## src/rtl/led_seq_pkg.sv

```systemverilog
// led_seq_pkg
//   Shared constants for the LED pattern sequencer: pattern-select codes,
//   FSM state encoding and bounce-direction encoding.
package led_seq_pkg;

    // Pattern select codes carried on the 2-bit mode input
    localparam logic [1:0] MODE_ROT_L  = 2'b00;
    localparam logic [1:0] MODE_ROT_R  = 2'b01;
    localparam logic [1:0] MODE_BOUNCE = 2'b10;
    localparam logic [1:0] MODE_COUNT  = 2'b11;

    typedef enum logic {
        ST_IDLE = 1'b0,
        ST_RUN  = 1'b1
    } state_e;

    // Bounce travel direction: UP moves the lit LED towards the MSB
    localparam logic DIR_UP = 1'b0;
    localparam logic DIR_DN = 1'b1;

endpackage : led_seq_pkg

```

## src/rtl/led_pattern_sequencer_edge_detect.sv

```systemverilog
// edge_detect
//   Detects transitions of a level that is synchronous to clk_in.
//   Ports:
//     clk_in   - system clock
//     resetn   - synchronous active-low reset
//     sig_in   - level to watch (registered elsewhere in the clk_in domain)
//     edge_out - combinational strobe, high in the cycle the change is seen
//   EDGE_SEL = 0 reports rising edges only, EDGE_SEL = 1 reports both edges.
module edge_detect #(
    parameter int EDGE_SEL = 0
) (
    input  logic clk_in,
    input  logic resetn,
    input  logic sig_in,
    output logic edge_out
);

    logic tick_q;

    // tick_q follows sig_in even during reset so a level that is already
    // high when reset releases is not mistaken for a fresh edge.
    always_ff @(posedge clk_in) begin
        if (!resetn) begin
            tick_q <= sig_in;
        end else begin
            tick_q <= sig_in;
        end
    end

    assign edge_out = (EDGE_SEL != 0) ? (sig_in ^ tick_q) : (sig_in & ~tick_q);

endmodule : edge_detect

```

## src/rtl/led_pattern_sequencer.sv

```systemverilog
// led_pattern_sequencer
//   Advances an LED pattern once per detected edge of the divided-clock
//   level tick_in. Four patterns: rotate-left, rotate-right, bounce and
//   binary up-count.
//   Ports:
//     clk_in     - system clock
//     resetn     - synchronous active-low reset
//     tick_in    - divided-clock level, synchronous to clk_in (not a clock)
//     enable     - 1 runs the pattern, 0 idles with LEDs dark
//     mode       - pattern select (see led_seq_pkg MODE_* codes)
//     led_out    - registered LED drive
//     step_pulse - one-cycle strobe on every pattern advance
//     wrap_pulse - one-cycle strobe when a pattern completes its period
module led_pattern_sequencer
    import led_seq_pkg::*;
#(
    parameter int LED_WIDTH = 4,
    parameter int EDGE_SEL  = 0
) (
    input  logic                 clk_in,
    input  logic                 resetn,
    input  logic                 tick_in,
    input  logic                 enable,
    input  logic [1:0]           mode,
    output logic [LED_WIDTH-1:0] led_out,
    output logic                 step_pulse,
    output logic                 wrap_pulse
);

    localparam logic [LED_WIDTH-1:0] LED_ONE = {{(LED_WIDTH-1){1'b0}}, 1'b1};
    localparam logic [LED_WIDTH-1:0] LED_MSB = {1'b1, {(LED_WIDTH-1){1'b0}}};

    state_e               state_q, state_d;
    logic [1:0]           mode_q;
    logic [LED_WIDTH-1:0] led_q, led_d;
    logic                 dir_q, dir_d;
    logic                 step_q, step_d;
    logic                 wrap_q, wrap_d;
    logic                 tick_edge;
    logic                 load;

    function automatic logic [LED_WIDTH-1:0] load_pattern(input logic [1:0] m);
        logic [LED_WIDTH-1:0] p;
        case (m)
            MODE_ROT_R: p = LED_MSB;
            MODE_COUNT: p = '0;
            default:    p = LED_ONE;   // rotate-left and bounce start at LSB
        endcase
        return p;
    endfunction

    edge_detect #(
        .EDGE_SEL (EDGE_SEL)
    ) u_edge_detect (
        .clk_in   (clk_in),
        .resetn   (resetn),
        .sig_in   (tick_in),
        .edge_out (tick_edge)
    );

    // Reload on entry to RUN or whenever the selected pattern changes;
    // an edge in the same cycle is dropped because load wins below.
    assign load = enable && ((state_q == ST_IDLE) || (mode_q != mode));

    // ---- state register ----
    always_ff @(posedge clk_in) begin
        if (!resetn) begin
            state_q <= ST_IDLE;
        end else begin
            state_q <= state_d;
        end
    end

    // ---- next-state logic ----
    always_comb begin
        state_d = state_q;
        case (state_q)
            ST_IDLE: if (enable)  state_d = ST_RUN;
            ST_RUN:  if (!enable) state_d = ST_IDLE;
            default: state_d = ST_IDLE;
        endcase
    end

    // ---- output / pattern next-value logic ----
    always_comb begin
        led_d  = led_q;
        dir_d  = dir_q;
        step_d = 1'b0;
        wrap_d = 1'b0;
        if (!enable) begin
            led_d = '0;
        end else if (load) begin
            led_d = load_pattern(mode);
            dir_d = DIR_UP;
        end else if ((state_q == ST_RUN) && tick_edge) begin
            step_d = 1'b1;
            case (mode)
                MODE_ROT_L: begin
                    led_d  = {led_q[LED_WIDTH-2:0], led_q[LED_WIDTH-1]};
                    wrap_d = led_q[LED_WIDTH-1];
                end
                MODE_ROT_R: begin
                    led_d  = {led_q[0], led_q[LED_WIDTH-1:1]};
                    wrap_d = led_q[0];
                end
                MODE_BOUNCE: begin
                    // Turn around at the ends without dwelling there
                    if (dir_q == DIR_UP) begin
                        if (led_q[LED_WIDTH-1]) begin
                            led_d = led_q >> 1;
                            dir_d = DIR_DN;
                        end else begin
                            led_d = led_q << 1;
                        end
                    end else begin
                        if (led_q[0]) begin
                            led_d = led_q << 1;
                            dir_d = DIR_UP;
                        end else begin
                            led_d = led_q >> 1;
                        end
                    end
                    // A period ends whenever the lit LED lands on the LSB
                    wrap_d = led_d[0];
                end
                default: begin
                    led_d  = led_q + LED_ONE;
                    wrap_d = &led_q;
                end
            endcase
        end
    end

    // ---- pattern, direction, mode history and strobe registers ----
    always_ff @(posedge clk_in) begin
        if (!resetn) begin
            led_q  <= '0;
            dir_q  <= DIR_UP;
            step_q <= 1'b0;
            wrap_q <= 1'b0;
            mode_q <= mode;
        end else begin
            led_q  <= led_d;
            dir_q  <= dir_d;
            step_q <= step_d;
            wrap_q <= wrap_d;
            mode_q <= mode;
        end
    end

    assign led_out    = led_q;
    assign step_pulse = step_q;
    assign wrap_pulse = wrap_q;

endmodule : led_pattern_sequencer

```

## config.mk

```make
export PLATFORM = ihp-sg13g2
export DESIGN_NAME = led_pattern_sequencer
export DESIGN_NICKNAME = d
export VERILOG_FILES = /design/src/rtl/led_seq_pkg.sv /design/src/rtl/led_pattern_sequencer_edge_detect.sv /design/src/rtl/led_pattern_sequencer.sv
export SDC_FILE = /design/constraint.sdc
export NUM_CORES = 1
export LEC_CHECK = 0
export BUFFER_PORTS_ARGS = -buffer_cell sg13g2_buf_2
export CAP_MARGIN = 5
export CORE_AREA = 25 25 88 91
export CTS_BUF_LIST = sg13g2_buf_8
export DETAILED_ROUTE_END_ITERATION = 12
export DIE_AREA = 0 0 113 116
export MAX_ROUTING_LAYER = Metal4
export PLACE_DENSITY = 0.53
export SYNTH_ARGS = -nofsm -noshare
export SYNTH_HDL_FRONTEND = slang
export SYNTH_SLANG_ARGS = --single-unit
```

## constraint.sdc

```tcl
create_clock -name clk_in -period 2.47 [get_ports clk_in]
set_input_delay 0.494 -clock clk_in [delete_from_list [all_inputs] [get_ports clk_in]]
set_output_delay 0.494 -clock clk_in [all_outputs]
set_load 0.05 [all_outputs]
```

# == Word-level counts from Yosys, hierarchy flattened ==
# Index checks and enable logic that the tools add are counted.
# word_totals
input_bits,6
register_bits,11
elab_cells,45
out_inout_bits,6
# op_classes
eq_ne,4
muxes,16
bitwise,6
n_reduce_logical,11
n_addsub,1
# ops
operator,n
4-bit 2-to-1 mux,5
4-bit case mux with 3 select lines,1
1-bit 2-to-1 mux,8
4-bit case mux with 2 select lines,1
1-bit NOT,5
4-bit by 1-bit adder with 4-bit output (second input constant),1
2-bit equality test (second input constant),2
4-bit AND reduction,1
2-bit nonzero test,2
4-bit OR reduction,1
1-bit case mux with 3 select lines,1
3-bit AND reduction,1
3-bit OR reduction,1
2-bit by 1-bit equality test with 1-bit output (second input constant),1
1-bit logical AND,2
2-bit zero test,1
2-bit != test,1
2-bit AND reduction,1
1-bit bitwise AND,1
1-bit logical OR,1

# == Longest topological paths before layout ==
# depth
depth_word,5
ltp_mapped,6
ltp_nobuf,5

# == Hierarchy ==
# From an unflattened synthesis, not the netlist that was laid out.
# hier_totals
cells_unflattened,89
area_unflattened_um2,1349.9
# by_module_without_submodules
module,area_per_inst_um2,seq_area_each_um2,cells_per_inst,n_inst
led_pattern_sequencer,1281.0,489.9,86,1
edge_detect,68.9,49.0,3,1

# == Worst setup path after synthesis ==
# Ideal clock, no wire load.
# synth_path
path_type,input-to-reg
from,input port mode[1]
to,register wrap_q (netlist: wrap_pulse)
t_required_ps,2335
setup_ps,135
slack_ps,1323
path_buffers,1
arrival_time_ps,1012
stages,5
cell_sequence,buf_16 > xnor2_1 > nand3_1 > or2_1 > nor4_2
# synth_between
elab_chain_len,4
elab_cells_between_ends,8
cone_classes,eq/ne (3); mux (1); reduce/logical (4)
# synth_lines
item,line,text
from (decl),led_pattern_sequencer.sv:24,"input logic [1:0] mode,"
2-bit != test,led_pattern_sequencer.sv:63,assign load = enable && ((state_q == ST_IDLE) || (mode_q != mode));
1-bit logical OR,led_pattern_sequencer.sv:63,
1-bit logical AND,led_pattern_sequencer.sv:63,
4-bit OR reduction (no source line),--,
to (signal assigned),led_pattern_sequencer.sv:146,wrap_q <= wrap_d;
to (decl),led_pattern_sequencer.sv:38,"logic wrap_q, wrap_d;"
# Parallel ways exist; a longest one is shown, timed or not.
# A chain may end at the register's enable or synchronous reset.

# == Final worst setup path ==
# layout_path
from,input port mode[0]
to,register led_q[3] (netlist: led_out[3])
# layout_between
elab_chain_len,4
elab_cells_between_ends,12
cone_classes,eq/ne (4); mux (4); reduce/logical (4)
# layout_lines
item,line,text
"2-bit equality test, or another cell as far along",led_pattern_sequencer.sv:97,case (mode)
4-bit case mux with 3 select lines or 1-bit logical OR (tied branches),"led_pattern_sequencer.sv:97, led_pattern_sequencer.sv:63",
4-bit 2-to-1 mux or 1-bit logical AND (tied branches),"led_pattern_sequencer.sv:95, led_pattern_sequencer.sv:63",
4-bit 2-to-1 mux or 2-bit nonzero test (tied branches),--,
to (signal assigned),led_pattern_sequencer.sv:143,led_q <= led_d;
to (decl),led_pattern_sequencer.sv:35,"logic [LED_WIDTH-1:0] led_q, led_d;"
# Parallel ways exist; a longest one is shown, timed or not. The select of a mux whose other input is x is not followed.

==> results.sh <==
export IMPL_crit_chain="buf_2, buf_1, nor2b_1, a21o_1, a221oi_1, nand3b_1, a21oi_1"
export IMPL_place_congestion=0.597
export IMPL_clkTransAtPathRegs_ns=0.03
export IMPL_clockBufferDepth=2
export IMPL_crit_family="simple AND/OR/NAND/NOR gates"
export IMPL_wl_metal4_um=45
export IMPL_antenna_left=0
export IMPL_drv_fanout=0
export IMPL_wl_metal3_mm=1.10
export IMPL_rows=17
export IMPL_finalMaxSlewViolations=0
export IMPL_path_buf_inv=2
export IMPL_clock_sinks=11
export IMPL_status="finished clean"
export IMPL_core_area_mm2=0.00401
export IMPL_fin_area_mm2=0.00153
export IMPL_crit_path_end_kind="register"
export IMPL_grt_ovfl_total=0
export IMPL_antennaDiodeCount=0
export IMPL_fin_crit_ns=1.33
export IMPL_final_hold_viol_count=0
export IMPL_wl_per_cell_um=21.1
export IMPL_wl_metal2_mm=1.28
export IMPL_synth_seq_cells=11
export IMPL_hold_buffers=0
export IMPL_reg2regPathDepth=6
export IMPL_worstSetupStartpointType="input port"
export IMPL_synth_main_ff_cell="dfrbpq_1"
export IMPL_worstPathArrival_ns=1.33
export IMPL_cts_setup_buffers=0
export IMPL_dr_total_vias=647
export IMPL_grt_max_degree=9
export IMPL_setup_tns_ns=0
export IMPL_final_nets=122
export IMPL_ir_drop_v=0.00287
export IMPL_drv_cap=0
export IMPL_combPwrFrac=0.071
export IMPL_ys_warn_count=1
export IMPL_netlist_instances=90
export IMPL_dp_cells=111
export IMPL_insertion_delay_ns=0.13
export IMPL_routed_wl_mm=2.43
export IMPL_criticalPathCategory="input port to register"
export IMPL_cts_root_buf="buf_8"
export IMPL_seq_area_frac_synth=0.390
export IMPL_fin_worst_skew_ns=0.000760
export IMPL_seq_power_share=0.598
export IMPL_numCtsBuffers=3
export IMPL_well_tap_count=0
export IMPL_grt_first_pass_wirelength_mm=3.96
export IMPL_io_buffers=11
export IMPL_die_y_um=116
export IMPL_drc_errors=0
export IMPL_grt_total_usage=0.0379
export IMPL_cts_tree="built"
export IMPL_utilization=0.383
export IMPL_fin_cells=115
export IMPL_p_leak_uw=0.162
export IMPL_synth_cell_types=26
export IMPL_path_depth=7
export IMPL_max_freq_mhz=751
export IMPL_powerDensity_mw_per_mm2=268
export IMPL_whs_path_depth=2
export IMPL_drive_gt1_frac=0.130
export IMPL_setup_violations=0
export IMPL_p_int_uw=345
export IMPL_die_area_mm2=0.0131
export IMPL_tightest_slew_ns=0.173
export IMPL_syn_area_mm2=0.00138
export IMPL_clkPwrFrac=0.331
export IMPL_antenna_found_initial=0
export IMPL_cp_max_fo=8
export IMPL_cts_resized=0
export IMPL_switching_power_uw=66.0
export IMPL_ios=12
export IMPL_max_stage_delay_ns=0.20
export IMPL_grt_pass1_vias=677
export IMPL_hold_class="register to register"
export IMPL_slew_headroom=0.931
export IMPL_cp_required_ns=2.47
export IMPL_die_w_um=113
export IMPL_dpl_cell_area_mm2=0.00146
export IMPL_cts_htree_levels=1
export IMPL_dp_hpwl_mm=1.92
export IMPL_first_pass_iters=4
export IMPL_drtIter0Drc=59
export IMPL_postSynthAreaPerCell_um2=15.4
export IMPL_start_util=0.345
export IMPL_rsz0062_at_grt="false"
export IMPL_vias_per_cell=5.63
export IMPL_finalCritPeriodShare=0.539
export IMPL_syn2layout_area_growth_pct=11.0
export IMPL_swShare=0.160
export IMPL_slowest_stage="nor2b_1"
## cells in the final DEF, fill, tap and decap left out, drive strengths merged, types with 3 or more instances in the layout
master / synthesis / routed
a21o: 4 / 4
a21oi: 7 / 7
a221oi: 5 / 5
buf: 6 / 20
dfrbpq: 11 / 11
inv: 6 / 7
nand2: 10 / 10
nand2b: 3 / 3
nand3: 3 / 3
nor2: 7 / 7
nor2b: 3 / 3
o21ai: 9 / 9
tiehi: 1 / 11
xnor2: 4 / 4
## state kept, by name (all words and copies together), names as in the netlist
| signal | count |
|---|---|
| u_edge_detect.tick_q | 1 |
| mode_q | 2 |
| wrap_pulse | 1 |
| step_pulse | 1 |
| state_q | 1 |
| dir_q | 1 |
| led_out | 4 |
## worst paths after layout
check | start | end | slack, ns
worst min register to register | led_out[1] | led_out[1] | 0.33
worst max-delay path | mode[0] | led_out[3] | 1.14
worst max register to register | led_out[3] | led_out[1] | 1.40
worst min-delay path | led_out[1] | led_out[1] | 0.33
## worst min-delay path, cell delays in order (launching register included)
cell and delay, ns:
dfrbpq_1 0.19, nand2_1 0.04, a21oi_1 0.06
## logic make-up after synthesis
family          after synthesis  synth area share
flops                        11             0.390
buf+inv                      12             0.125
xor+xnor                      5            0.0525
compound gates               26             0.202
simple gates                 35             0.226
other cells                   1           0.00525
## per-stage QoR
| step | hold WS [ns] | setup WS (ns) | power (uW) |
|---|---|---|---|
| finish | 0.331 | 1.14 | 411 |
| global route | 0.364 | 1.01 | 427 |
| CTS | 0.345 | 1.13 | 416 |
| detailed placement | 0.335 | 1.00 | 277 |
| global placement | 0.314 | 1.03 | 277 |
| floorplan | 0.332 | 1.32 | 273 |
## Yosys cell counts (2+ instances only)
| master | number | area, um2 |
|---|---|---|
| nand3b_1 | 2 | 25.4 |
| nor2b_1 | 3 | 27.2 |
| a21o_1 | 4 | 50.8 |
| a221oi_1 | 5 | 72.6 |
| nand3_1 | 3 | 27.2 |
| nand2_1 | 10 | 72.6 |
| dfrbpq_1 | 11 | 539 |
| buf_8 | 3 | 70.8 |
| nand2b_1 | 3 | 27.2 |
| a21oi_1 | 7 | 63.5 |
| or2_1 | 2 | 18.1 |
| inv_1 | 6 | 32.7 |
| o21ai_1 | 9 | 81.6 |
| nor2_1 | 7 | 50.8 |
| xnor2_1 | 4 | 58.1 |
## power by group through the flow
stage	logic [uW]	clock network, uW	registers, uW
floorplan	24.1	0	249
detailed placement	29.1	0	248
finish	29.4	136	246
global placement	29.2	0	248
CTS	29.3	141	246
global route	33.4	147	246
## layer usage
layer	track usage	vias up	share of wire
Metal3	0.0456	14	0.45
Metal2	0.0661	275	0.53
Metal5	-	-	0
Metal4	0	0	0.019
Metal1	-	358	-
## area by class of cell
cell class	instances	area [um2]
clock inverters	1	5.44
flip-flops and latches	11	539
inverters	6	32.7
clock buffers	3	70.8
tie cells	11	79.8
fillers	259	2470
repair buffers	17	143
multi-input cells	66	664
Note: power is estimated with default switching activity, not from simulation.
